<file path="config.mk">
export PLATFORM = asap7
export DESIGN_NAME = reg_file_sb
export DESIGN_NICKNAME = d
export VERILOG_FILES = /design/src/rtl/reg_file_sb.sv
export SDC_FILE = /design/constraint.sdc
export NUM_CORES = 1
export LEC_CHECK = 0
export BUFFER_PORTS_ARGS = -buffer_cell BUFx2_ASAP7_75t_R
export CORE_ASPECT_RATIO = 1.2
export CORE_UTILIZATION = 35
export CORNER = BC
export CTS_BUF_LIST = BUFx2_ASAP7_75t_R
export DETAILED_ROUTE_END_ITERATION = 10
export PLACE_DENSITY_LB_ADDON = 0.12
export SLEW_MARGIN = 40
export SYNTH_ARGS = -nofsm -noshare
export SYNTH_HDL_FRONTEND = slang
export SYNTH_SLANG_ARGS = --single-unit
</file>
<file path="constraint.sdc">
# times in ps, capacitances in fF
create_clock -name clk -period 289 [get_ports clk]
set_input_delay 43.35 -clock clk [delete_from_list [all_inputs] [get_ports clk]]
set_output_delay 43.35 -clock clk [all_outputs]
set_load 2 [all_outputs]
</file>
<file path="src/rtl/reg_file_sb.sv">
// Decode-stage register file: two combinational read ports and two clocked write ports.
// A per-register busy scoreboard raises hazard on RAW/WAW conflicts and counts stall cycles.
module reg_file_sb #(
    parameter int DATA_WIDTH = 16,
    parameter int ADDR_WIDTH = 3,
    parameter bit BYPASS     = 1'b1,
    parameter bit ZERO_REG   = 1'b0,
    parameter int CNT_WIDTH  = 16
) (
    input  logic                  clk,
    input  logic                  rst_n,
    input  logic [ADDR_WIDTH-1:0] rd_addr1,
    input  logic [ADDR_WIDTH-1:0] rd_addr2,
    output logic [DATA_WIDTH-1:0] rd_data1,
    output logic [DATA_WIDTH-1:0] rd_data2,
    input  logic                  wr_en0,
    input  logic [ADDR_WIDTH-1:0] wr_addr0,
    input  logic [DATA_WIDTH-1:0] wr_data0,
    input  logic                  wr_en1,
    input  logic [ADDR_WIDTH-1:0] wr_addr1,
    input  logic [DATA_WIDTH-1:0] wr_data1,
    input  logic                  iss_valid,
    input  logic [ADDR_WIDTH-1:0] iss_dst,
    input  logic                  iss_dst_en,
    input  logic [ADDR_WIDTH-1:0] iss_src1,
    input  logic [ADDR_WIDTH-1:0] iss_src2,
    input  logic                  iss_src2_en,
    output logic                  hazard,
    output logic                  iss_accept,
    output logic [CNT_WIDTH-1:0]  stall_cnt
);
    localparam int DEPTH = 1 << ADDR_WIDTH;

    logic [DATA_WIDTH-1:0] regs [DEPTH];
    logic [DEPTH-1:0]      busy;
    logic [DEPTH-1:0]      wr_clr;
    logic [DEPTH-1:0]      eff_busy;
    logic                  we0;
    logic                  we1;
    logic                  dst_set;

    function automatic logic [CNT_WIDTH-1:0] sat_inc(input logic [CNT_WIDTH-1:0] v);
        if (&v) return v;
        return v + CNT_WIDTH'(1);
    endfunction

    // With ZERO_REG, writes to R0 are dropped before they reach the array or scoreboard.
    assign we0 = wr_en0 && !(ZERO_REG && wr_addr0 == '0);
    assign we1 = wr_en1 && !(ZERO_REG && wr_addr1 == '0);

    function automatic logic [DATA_WIDTH-1:0] read_port(input logic [ADDR_WIDTH-1:0] a);
        if (ZERO_REG && a == '0) return '0;
        if (BYPASS && we1 && wr_addr1 == a) return wr_data1;
        if (BYPASS && we0 && wr_addr0 == a) return wr_data0;
        return regs[a];
    endfunction

    always_comb begin
        rd_data1 = read_port(rd_addr1);
        rd_data2 = read_port(rd_addr2);
    end

    always_comb begin
        wr_clr = '0;
        for (int i = 0; i < DEPTH; i++) begin
            wr_clr[i] = (we0 && wr_addr0 == ADDR_WIDTH'(i)) || (we1 && wr_addr1 == ADDR_WIDTH'(i));
        end
        // A register whose writeback lands this cycle is already readable through the bypass.
        eff_busy = BYPASS ? (busy & ~wr_clr) : busy;
    end

    assign hazard = iss_valid && (eff_busy[iss_src1]
                                  || (iss_src2_en && eff_busy[iss_src2])
                                  || (iss_dst_en && eff_busy[iss_dst]));
    assign iss_accept = iss_valid && !hazard;
    assign dst_set    = iss_accept && iss_dst_en && !(ZERO_REG && iss_dst == '0);

    always_ff @(posedge clk or negedge rst_n) begin
        if (!rst_n) begin
            for (int i = 0; i < DEPTH; i++) regs[i] <= '0;
        end else begin
            if (we0) regs[wr_addr0] <= wr_data0;
            if (we1) regs[wr_addr1] <= wr_data1;
        end
    end

    // A new reservation beats a writeback release on the same edge.
    always_ff @(posedge clk or negedge rst_n) begin
        if (!rst_n) begin
            busy <= '0;
        end else begin
            for (int i = 0; i < DEPTH; i++) begin
                if (dst_set && iss_dst == ADDR_WIDTH'(i)) busy[i] <= 1'b1;
                else if (wr_clr[i])                       busy[i] <= 1'b0;
            end
        end
    end

    always_ff @(posedge clk or negedge rst_n) begin
        if (!rst_n)                 stall_cnt <= '0;
        else if (iss_valid && hazard) stall_cnt <= sat_inc(stall_cnt);
    end
endmodule
</file>
# Word level (Yosys, flattened, before mapping)
# Cells that the tools add are included.
[op_classes]
add_sub_neg = 1
mul = 0
div_mod_pow = 0
n_lt_le_gt_ge = 9
n_eq_ne = 26
n_shift = 0
n_mux = 53
bitwise_logic = 6
n_reduce_logical = 60
[op_table]
columns = ["cell", "count"]
rows = [
  ["bitwise mux 128 bit", 2],
  ["2-to-1 mux 128 bit", 2],
  ["2-to-1 mux 16 bit", 15],
  ["binary-select mux 16 bit (select 3 bit)", 2],
  ["demux 16 bit (select 3 bit)", 2],
  ["== test 3 bit, second input constant", 12],
  ["logical AND 1 bit", 36],
  ["2-to-1 mux 1 bit", 27],
  ["== test 3 x 2 -> 1 bit, second input constant", 6],
  ["adder 16 x 1 -> 16 bit, second input constant", 1],
  ["greater-or-equal comparator 4 bit, second input constant", 4],
  ["NOT 3 -> 4 bit", 4],
  ["AND reduction 16 bit", 1],
  ["nonzero test 2 bit", 8],
  ["== test 3 bit", 4],
  ["less-than comparator 3 x 4 -> 1 bit, second input constant", 3],
  ["logical OR 1 bit", 10],
  ["binary-select mux 1 bit (select 3 bit)", 3],
  ["== test 3 x 1 -> 1 bit, second input constant", 3],
  ["logical NOT 3 bit", 3],
  ["AND 8 bit", 1],
  ["less-than comparator 4 x 1 -> 1 bit, second input constant", 2],
  ["NOT 8 bit", 1],
  ["!= test 2 bit, second input constant", 1],
  ["2 further kinds", 2],
]
[totals]
ff_bits = 152
latchBits = 0
ramBits = 0
rom_bits = 0
inputBits = 60
out_inout_bits = 50
word_cells = 172
mem_count = 0

# Longest topological paths before layout
# Gate-level depths: netlist (run 1).
[logic_depth]
ltp_word = 16
mapped_depth = 11
mapped_depth_nobuf = 8

# Worst setup path after synthesis (run 1)
# OpenSTA, ideal clock, no wires.
[synth_path]
kind = "in2out"
start = "in wr_addr1[2]"
end = "out iss_accept"
arrival_time_ps = 244.8
required_ps = 245.6
path_slack_ps = 0.8
path_stages = 10
n_path_buf = 3
cell_sequence = "BUFx3 -> AND2x2 -> BUFx3 -> AOI221x1 -> NAND3x1 -> AND4x1 -> AOI211x1 -> AOI211x1 -> BUFx6f -> AND2x2"
[synth_between]
elab_chain_len = 13
elab_cells_between_ends = 39
classes_between = "eq/ne: 7; mux: 6; bitwise: 2; reduce/logical: 24"
[synth_rtl]
columns = ["item", "line_no", "rtl"]
rows = [
  ["from (decl)", "20", "input logic [ADDR_WIDTH-1:0] wr_addr1,"],
  ["== test 3 x 1 -> 1 bit (tied with other cells)", "66", "wr_clr[i] = (we0 && wr_addr0 == ADDR_WIDTH'(i)) || (we1 && wr_addr1 == ADDR_WIDTH'(i));"],
  ["logical AND 1 bit", "66", ""],
  ["logical OR 1 bit", "66", ""],
  ["NOT 8 bit (*)", "69", "eff_busy = BYPASS ? (busy & ~wr_clr) : busy;"],
  ["AND 8 bit (*)", "69", ""],
  ["binary-select mux 1 bit (select 3 bit)", "73", "|| (iss_src2_en && eff_busy[iss_src2])"],
  ["2-to-1 mux 1 bit (implied by the code)", "73", ""],
  ["logical AND 1 bit", "73", ""],
  ["logical OR 1 bit", "73", ""],
  ["logical OR 1 bit (*)", "74", "|| (iss_dst_en && eff_busy[iss_dst]));"],
  ["logical AND 1 bit (*)", "72", "assign hazard = iss_valid && (eff_busy[iss_src1]"],
  ["logical NOT 1 bit (*)", "75", "assign iss_accept = iss_valid && !hazard;"],
  ["logical AND 1 bit (*)", "75", ""],
  ["to (decl)", "29", "output logic iss_accept,"],
]
# Mark *: on every way between the ends. The rest lies on a longest branch, timed or not. The select of a mux whose other input is x is not followed.

# Final worst setup path (run 1)
[layout_path]
start = "reg regs[74] (netlist name)"
end = "out rd_data1[10]"
[layout_between]
elab_chain_len = 5
[layout_rtl]
columns = ["item", "line_no", "rtl"]
rows = [
  ["from (decl)", "34", "logic [DATA_WIDTH-1:0] regs [DEPTH];"],
  ["from (signal, indexed assignment)", "82", "if (we0) regs[wr_addr0] <= wr_data0;"],
  ["from (signal, indexed assignment)", "83", "if (we1) regs[wr_addr1] <= wr_data1;"],
  ["binary-select mux 16 bit (select 3 bit)", "55", "return regs[a];"],
  ["2-to-1 mux 16 bit (implied by the code) (2 in series)", "55", ""],
  ["2-to-1 mux 16 bit", "55", ""],
  ["2-to-1 mux 16 bit", "54", "if (BYPASS && we0 && wr_addr0 == a) return wr_data0;"],
  ["to (decl)", "14", "output logic [DATA_WIDTH-1:0] rd_data1,"],
]
# No other way between the ends. The select of a mux whose other input is x is not followed.

==> results.md, run 1 <==
- Outcome: finished, violations left
- Violated checks: negative setup slack
- Vias in the first global route: 13615
- Hold_ws: 9.842 ps
- Worst skew pair latency: 71 ps
- Cells after Synth: 1453
- Unrepaired setup endpoints after global routing: yes
- GRT Total Usage: 12.08%
- Final Non-Filler Cells: 1988
- Combinational share of power: 49.3%
- Worst Tran Pin Value: 143.9 ps
- Slew HR: 55.04%
- Tmin final: 309.2 ps
- YS warnings: 1
- CP Capture Type: output port
- Starting Density: 35.30%
- DR iter-0 viols: 599
- CTS Root Cell: BUFx2
- Core Util, Final: 41.63%
- Num CTS Buffers: 17
- Switching share of total power: 36.89%
- Mapped Area: 177.9 µm²
- Cell Rows: 91
- CTS tree: built
- Yosys reg bits: 152
- Worst setup SP type: register
- Core area: 504.2 µm²
- Sequential Power Share: 36.0%
- Final #Nets: 1855
- DRC Markers: 0
- Post-DP HPWL: 4028 µm
- Final ANT Viol Nets: 0
- Clock power share: 14.7%
- Drt via density: 8.002
- Endpoints failing hold: 0
- Clock buffer depth: 2
- Crit-path max cell delay: 52 ps
- CP cell instances: BUFx3 > NAND2x1 > OA211x2 > OR3x1 > AO21x1 > OA211x2 > AO21x1 > BUFx3
- DIE HEIGHT: 26.70 µm
- Layout cell share with drive strength beyond 1: 42.91%
- Fraction of registers with async set/reset: 100.0%
- Via count: 15907
- Synth unique cells: 37
- Post-synth top area cell: DFFASRHQNx1
- Top post-synthesis cells by area: DFFASRHQNx1 (32%), OA211x2 (14%), NAND2x1 (9.8%), OA21x2 (8.2%), BUFx2 (5.8%)
- Net Switching: 1.095 mW
- Avg WL per Cell: 3.035 µm
- GR Util M4: 4.024%
- Overflow after GRT: 0
- # IOs: 110
- N_diodes: 0
- Layout Area Growth over Synthesis: 17.94%
- Max-cap violations: 0
- Setup-failing EPs final: 31
- Power per cell area: 14150 nW/µm²
- Req. time, crit path: 246 ps
- IO buf count: 109
- Top_reg_cell synth: DFFASRHQNx1
- Placer Congestion: 0.5834
- CP max stage cell: DFFASRHQNx1
- Placed Cells: 1847
- Final wirelength: 6033 µm
- Seq/Total Area, Yosys: 32.38%
- Drt pass-1 iters: 5
- Peak supply drop: 3.839 mV
- Crit-path leading delay family: compound AO/OA/AOI/OAI gates
- Largest net degree at the start of global routing: 48
- M2 usage: 26.95%
- Fmax: 3234 MHz
- Tcrit/Tclk final: 107.0%
- M3 Use GR: 25.83%
- Leak pwr: 113.3 nW
- Area fraction of the dominant cell type after synthesis: 32.38%
- Clk_skew: 5.269 ps
- Worst-path maximum fanout: 3
- Clock Sinks: 152
- First-pass GRT wire length: 8593 µm
- Internal power: 1.874 mW
- Clock transition at the registers of the reported paths: 36 ps
- Die W: 22.58 µm
- Critical path arrival: 266 ps
- H-tree depth: 4
- Die Area: 603.0 µm²
- Mean Syn Cell Area: 0.1225 µm²
- CP Class: register to output port
- Final WS setup: -20.22 ps
- Busiest grt layer: M2
- Pins Over Slew Limit: 0
- Hold Path Class: primary input to register
- Fin Setup TNS: -298.3 ps
- Crit path buffers/inverters: 2
-- area by class of cell --
class | count | area (µm²)
flip-flops and latches | 152 | 57.62
well taps | 182 | 5.307
multi-input cells | 959 | 100.5
tie cells | 152 | 6.648
fillers | 2793 | 294.3
repair buffers | 327 | 29.34
inverters | 186 | 8.223
clock buffers | 18 | 1.312
clock inverters | 12 | 0.9769
-- final timing paths --
kind,from,endpoint,slack [ps],cells after the start
worst max register to register,stall_cnt[1],stall_cnt[10],13,8
worst min register to register,stall_cnt[15],stall_cnt[15],40,1
max in group asynchronous,rst_n,regs[25],199,5
worst min-delay path,wr_data0[15],regs[79],10,3
worst max-delay path,regs[74],rd_data1[10],-20,8
min in group asynchronous,rst_n,regs[121],22,5
-- power by group through the flow --
| stage | combinational (mW) | sequential [mW] | clock, mW |
|---|---|---|---|
| global route | 1.52 | 1.08 | 0.470 |
| finish | 1.46 | 1.07 | 0.438 |
| CTS | 1.44 | 1.07 | 0.445 |
| floorplan | 1.04 | 1.09 | 0 |
| detailed placement | 1.28 | 1.11 | 0 |
| global placement | 1.28 | 1.11 | 0 |
-- metal layers --
| metal | up-vias | wire, µm |
|---|---|---|
| M7 | - | 0 |
| M6 | 0 | 0 |
| M5 | 0 | 81 |
| M4 | 82 | 638 |
| M3 | 1114 | 3089 |
| M2 | 9122 | 2223 |
| M1 | 5589 | - |
-- stage by stage --
step / area (µm²) / total power [mW] / setup slack [ps]
detailed placement: 197.6 / 2.390 / -2.201
CTS: 207.9 / 2.952 / -25.40
global placement: 197.6 / 2.387 / -2.960
floorplan: 184.6 / 2.130 / 0.8004
global route: 209.9 / 3.072 / -36.22
finish: 209.9 / 2.969 / -20.22
-- tightest hold or removal path: cells and delay by family --
family / cells / cell delay, ps
AO/OA/AOI/OAI: 2 / 33
buffers and inverters: 1 / 20
-- cell usage in the layout, fill, tap and decap left out, types with 8 or more instances in the layout --
master	instances
BUFx6f	36
AND2x2	10
OA211x2	211
NAND2x1	198
BUFx3	172
OR4x1	13
AND4x1	12
BUFx2	136
AO21x2	8
INVx1	181
AO221x1	67
AND3x1	20
DFFASRHQNx1	152
XNOR2x2	15
OR3x1	78
AO21x1	52
OR5x1	10
TIEHIx1	152
NOR2x1	70
OR2x2	14
OA21x2	143
-- cell usage after synthesis, types with 15 or more instances --
cell type    instances
OA211x2            211
AO21x1              60
INVx1              182
AO221x1             67
BUFx2              141
XNOR2x2             15
OA21x2             143
AND3x1              20
DFFASRHQNx1        152
NAND2x1            199
OR3x1               78
NOR2x1              71
-- state kept, by name, indices dropped and copies added (netlist names) --
name       count
busy           8
stall_cnt     16
regs         128
-- timing repair --
| item | in CTS | in global routing |
|---|---|---|
| hold buffers | 30 | 15 |
| pin swaps | 65 | 25 |
| endpoints found under the hold margin | 177 | 34 |
| cloned | 0 | 0 |
| gates resized for setup | 44 | 6 |
| setup buffers | 58 | 8 |
| setup endpoints to repair | 34 | 38 |
-- cells by family after synthesis --
kind of cell	synth area share, %
xor+xnor	2.491
other cells	0.02458
compound gates	31.54
flops	32.38
buf+inv	11.31
simple gates	22.26
(Power assumes the default switching activity.)
==> run 2, diff against run 1 <==
RECOVER_POWER = 50   (was unset)
==> run 2 against run 1 <==
Net effect: critical endpoint unchanged; utilization is essentially flat; worst setup slack lost 0.70 ps; first-iteration DRC count grew 0.50%; sequential power is essentially flat; design area shrank 0.12%; register-to-register slack is essentially flat; clock power is essentially flat; the run still ends with negative setup slack unresolved.
==> results.md, run 2 (synthesized netlist as in run 1, its figures left out) <==
- Fin Setup TNS: -317.0 ps (-18.71 ps)
- Req. time, crit path: 246 ps (about the same)
- Cell Rows: 91 (unchanged)
- WL M4: 643 µm (+0.78%)
- Largest register FFs: 128 (unchanged)
- Worst reg2reg setup slack: 13 ps (about the same)
- Worst Tran Pin Value: 152.0 ps (+8.162 ps)
- Final #Nets: 1855 (unchanged)
- Clock transition at the registers of the reported paths: 37 ps (about the same)
- CTS Root Cell: BUFx2
- Worst skew pair latency: 72 ps (about the same)
- Layout cell share with drive strength beyond 1: 42.91% (unchanged)
- Starting Density: 35.30% (unchanged)
- Core area: 504.2 µm² (unchanged)
- # IOs: 110 (unchanged)
- Die W: 22.58 µm (unchanged)
- Final WS setup: -20.92 ps (-0.6966 ps)
- Commonest non-fill, non-tap cells in the layout: OA211x2 (211), NAND2x1 (198), INVx1 (181)
- Clock Sinks: 152 (unchanged)
- Pins Over Slew Limit: 0 (unchanged)
- CTS tree: built
- Setup-failing EPs final: 32 (+3.2%)
- Worst reg2reg path endpoint: stall_cnt[10]
- Die Area: 603.0 µm² (unchanged)
- DR iter-0 viols: 602 (+0.50%)
- Avg WL per Cell: 3.039 µm (+0.13%)
- Worst-path maximum fanout: 3 (unchanged)
- Peak supply drop: 3.839 mV (about the same)
- Power per cell area: 14160 nW/µm² (about the same)
- Final ANT Viol Nets: 0 (unchanged)
- CP Class: register to output port
- DIE HEIGHT: 26.70 µm (unchanged)
- Tmin final: 309.9 ps (+0.6966 ps)
- Critical path arrival: 267 ps (about the same)
- Num CTS Buffers: 17 (unchanged)
- Leading cell type in the layout, fill and taps excluded: OA211x2
- Violated checks: negative setup slack
- Leak pwr: 113.0 nW (-0.32%)
- Unrepaired setup endpoints after global routing: yes
- HP Start: wr_data0[15]
- Placed Cells: 1847 (unchanged)
- GRT Total Usage: 12.08% (unchanged)
- Final Non-Filler Cells: 1988 (unchanged)
- Drt pass-1 iters: 5 (unchanged)
- Top reg by flops: regs
- Endpoints failing hold: 0 (unchanged)
- Slew HR: 52.49% (-2.6 points)
- First-pass GRT wire length: 8593 µm (unchanged)
- Clock buffer depth: 2 (unchanged)
- Max-cap violations: 0 (unchanged)
- Drt via density: 8.011 (+0.11%)
- Clk_skew: 5.448 ps (+0.1794 ps)
- Final wirelength: 6041 µm (+0.13%)
- Layout Area Growth over Synthesis: 17.80%
- H-tree depth: 4 (unchanged)
- Hold Path Depth: 3 (unchanged)
- Vias in the first global route: 13615 (unchanged)
- Largest net degree at the start of global routing: 48 (unchanged)
- Worst setup SP type: register
- Routed M2 length: 2222 µm (about the same)
- M3 Wirelength: 3090 µm (about the same)
- Fillers: 2795 (+0.072%)
- IO buf count: 109 (unchanged)
- Path depth of the worst reg2reg path: 8 (unchanged)
- Worst Hold End: regs[79]
- DRC Markers: 0 (unchanged)
- CP Capture Type: output port
- Biggest regs: regs x128, stall_cnt x16, busy x8
- Overflow after GRT: 0 (unchanged)
- Outcome: finished, violations left
- Tcrit/Tclk final: 107.2% (+0.24 points)
- N_diodes: 0 (unchanged)
- Via count: 15925 (+0.11%)
- Crit Reg-Reg Startpoint: stall_cnt[1]
- Placer Congestion: 0.5834 (unchanged)
- Hold Path Class: primary input to register
- Post-DP HPWL: 4028 µm (unchanged)
- Fmax: 3227 MHz (-0.22%)
run 2: cell types whose count changed in the layout (fill, tap and decap cells not counted):
cell,delta
BUFx6f,-2
BUFx3,-7
BUFx2,+9
run 2: power by group:
part | switching [mW] | internal (mW) | total, mW
Combinational | 0.616 | 0.845 | 1.46
Sequential | 0.153 | 0.917 | 1.07
Clock | 0.327 | 0.111 | 0.438
Total | 1.10 | 1.87 | 2.97
run 2: layer usage:
layer | track usage, % | up-vias
M4 | 4.024 | 90
M7 | 0 | -
M5 | 1.749 | 2
M2 | 26.95 | 9109
M1 | - | 5589
M6 | 0 | 0
M3 | 25.83 | 1135
run 2: worst max-delay path by stage:
| stage | endpoint | start |
|---|---|---|
| CTS | rd_data2[10] | regs[74] |
| detailed placement | rd_data2[0] | rd_addr2[1] |
| global route | rd_data1[10] | regs[74] |
| finish | rd_data1[10] | regs[74] |
| global placement | rd_data2[6] | rd_addr2[1] |
| floorplan | iss_accept | wr_addr1[2] |
run 2: timing repair:
item,CTS,global route
endpoints found under the hold margin,177,34
pin swaps,65,25
setup buffers,58,8
endpoints found under the setup margin,34,38
hold buffers,30,15
resized for setup,44,6
run 2: cell type report:
cell class	count	area, µm²	share of cell area (%)
Clock inverter	12	0.9769	0.4660
Timing Repair Buffer	327	29.09	13.88
Tap cell	182	5.307	2.532
Tie cell	152	6.648	3.172
Inverter	186	8.223	3.923
Clock buffer	18	1.312	0.6260
Multi-Input combinational cell	959	100.5	47.92
Sequential cell	152	57.62	27.49
run 2: critical path, cell delays in order (launching register included):
cell	delay, ps
DFFASRHQNx1	52
BUFx3	17
NAND2x1	5
OA211x2	27
OR3x1	21
AO21x1	15
OA211x2	26
AO21x1	17
BUFx3	14
run 2: per-stage QoR:
| step | utilization, % | area [µm²] | total power, mW | setup slack (ps) | hold WS (ps) |
|---|---|---|---|---|---|
| 2_1_floorplan | - | 184.6 | 2.130 | 0.8004 | 26.45 |
| 3_3_place_gp | 39.18 | 197.6 | 2.387 | -2.960 | 40.68 |
| 3_5_place_dp | 39.18 | 197.6 | 2.390 | -2.201 | 40.37 |
| 4_1_cts | 41.23 | 207.9 | 2.952 | -25.40 | 0.7528 |
| 5_1_grt | 41.58 | 209.6 | 3.070 | -36.22 | 0.1777 |
| 6_report | 41.58 | 209.6 | 2.969 | -20.92 | 9.368 |
==> run 3, diff against run 2 <==
clock period = 370 ps   (was 289 ps; I/O delays follow)
==> run 3 against run 2 <==
Net effect: the run still ends with negative setup slack unresolved; non-clock buffer count decreased by 161; clock-buffer cell count is 1 lower; combinational power fell by 33%; global-route usage fell by 0.13 points; utilization fell by 3.3 points; sequential share of layout area up 2.4 points.
==> results.md, run 3 (synthesized netlist as in run 1, its figures left out) <==
- Outcome: finished, violations left
- Violated checks: negative setup slack
- DRC Markers: 0 (unchanged)
- Starting Density: 35.30% (unchanged)
- DIE HEIGHT: 26.70 µm (unchanged)
- Origin of the worst setup path: rd_addr2[0]
- Hold Path Class: primary input to register
- Largest register FFs: 128 (unchanged)
- Placed inst area: 190.3 µm² (-3.7%)
- Via count: 15246 (-4.3%)
- Max-cap violations: 0 (unchanged)
- Clock transition at the registers of the reported paths: 30 ps (-7 ps)
- GRT Total Usage: 11.95% (-0.13 points)
- Pre-CTS setup slack: 44.30 ps (+46.50 ps)
- CP max stage cell: OA211x2
- First-pass GRT wire length: 8510 µm (-0.97%)
- Layout cell share with drive strength beyond 1: 36.53% (-6.4 points)
- Tcrit/Tclk final: 101.9%
- Overflow after GRT: 0 (unchanged)
- Pins Over Slew Limit: 0 (unchanged)
- Setup-failing EPs final: 1 (-97%)
- CP Capture Type: output port
- Worst skew pair latency: 71 ps (about the same)
- Final WS setup: -7.135 ps (+13.78 ps)
- Worst Tran Pin Value: 171.3 ps (+19.24 ps)
- Drt pass-1 iters: 5 (unchanged)
- Final wirelength: 6009 µm (-0.53%)
- Clock buffer depth: 2 (unchanged)
- Commonest non-fill, non-tap cells in the layout: OA211x2 (211), NAND2x1 (199), INVx1 (184)
- Avg WL per Cell: 3.289 µm (+8.2%)
- Tmin final: 377.1 ps
- Post-Layout Inst Area: 193.0 µm² (-7.9%)
- Layout Area Growth over Synthesis: 8.480%
- Clock Sinks: 152 (unchanged)
- CP cell instances: BUFx2 > BUFx6f > OA211x2 > OR3x1 > AO21x1 > OA211x2 > AO21x1 > BUFx2
- Core area: 504.2 µm² (unchanged)
- Leading cell type in the layout, fill and taps excluded: OA211x2
- Worst-path maximum fanout: 67 (+64)
- HP Start: wr_data1[6]
- Final #Nets: 1694 (-8.7%)
- Cell Rows: 91 (unchanged)
- Crit-path max cell delay: 68 ps (+16 ps)
- Unrepaired setup endpoints after global routing: no
- Biggest regs: regs x128, stall_cnt x16, busy x8
- Endpoints failing hold: 0 (unchanged)
- Placer Congestion: 0.5832 (about the same)
- Crit-path leading delay family: compound AO/OA/AOI/OAI gates
- CP Class: primary input to output port
- Leak pwr: 97.83 nW (-13%)
- Post-CTS Setup Bufs: 0 (-100%)
- CTS tree: built
- Post-DP HPWL: 3865 µm (-4.1%)
- N_diodes: 0 (unchanged)
- Num CTS Buffers: 17 (unchanged)
- Crit path buffers/inverters: 3 (+1)
- CTS Root Cell: BUFx2
- DR iter-0 viols: 452 (-25%)
- Crit Reg-Reg Startpoint: stall_cnt[0]
- Hold_ws: 11.43 ps (+2.061 ps)
- Req. time, crit path: 315 ps (+69 ps)
- Slew HR: 46.48% (-6.0 points)
- Die Area: 603.0 µm² (unchanged)
- IO buf count: 109 (unchanged)
- Worst setup SP type: primary input
- Clk_skew: 5.531 ps (+0.08295 ps)
- Critical path arrival: 322 ps (+55 ps)
- Vias in the first global route: 13379 (-1.7%)
- # resized after CTS: 0 (-100%)
- Final ANT Viol Nets: 0 (unchanged)
- Fmax: 2652 MHz
- # IOs: 110 (unchanged)
- Drt via density: 8.345 (+4.2%)
- Peak supply drop: 2.796 mV (-27%)
- Top reg by flops: regs
- H-tree depth: 4 (unchanged)
- Largest net degree at the start of global routing: 68 (+42%)
- Die W: 22.58 µm (unchanged)
- Power per cell area: 11150 nW/µm² (-21%)
## run 3: changes by cell type in the layout (fill, tap and decap cells not counted), sizes merged
| cell | before | now |
|---|---|---|
| BUF | 345 | 183 |
| INV | 198 | 199 |
## run 3: final cells by class
type / count / area, µm²
clock buffer: 17 / 1.239
clock inverter: 13 / 0.8456
fill: 2700 / 311.1
inverter: 186 / 8.165
multi-input combinational: 959 / 100.1
sequential: 152 / 57.62
tap: 182 / 5.307
tie: 152 / 6.648
timing repair buffer: 166 / 13.11
## run 3: path summary, 6_finish.rpt
| path | end | slack (ps) | cells after the start |
|---|---|---|---|
| max in group asynchronous | regs[92] | 123 | 7 |
| worst max-delay path | rd_data2[6] | -7 | 8 |
| worst min-delay path | regs[102] | 11 | 2 |
| min in group asynchronous | regs[23] | 17 | 4 |
| worst max register to register | stall_cnt[10] | 61 | 8 |
| worst min register to register | stall_cnt[15] | 40 | 1 |
## run 3: layer usage
layer / routed length (µm) / GRT usage, %
M7: 0 / 0
M3: 3075 / 25.60
M2: 2311 / 27.10
M5: 83 / 1.762
M6: 0 / 0
M4: 539 / 3.436
## run 3: where the power goes
part	internal [mW]	switching [mW]	total, mW
clock	0.0777	0.247	0.325
sequential	0.716	0.138	0.854
combinational	0.542	0.432	0.975
## run 3: stage by stage
stage	std cells	util, %	total power [mW]	TNS [ps]
global placement	1783	37.74	1.831	0
floorplan	1604	-	1.664	0
CTS	1815	38.18	2.154	0
global route	1827	38.29	2.229	0
detailed placement	1783	37.74	1.836	0
finish	1827	38.29	2.153	-7.135
## run 3: repair_timing
action	CTS	global route
hold endpoints to repair	6	30
setup endpoints to repair	0	0
hold buffers	2	10
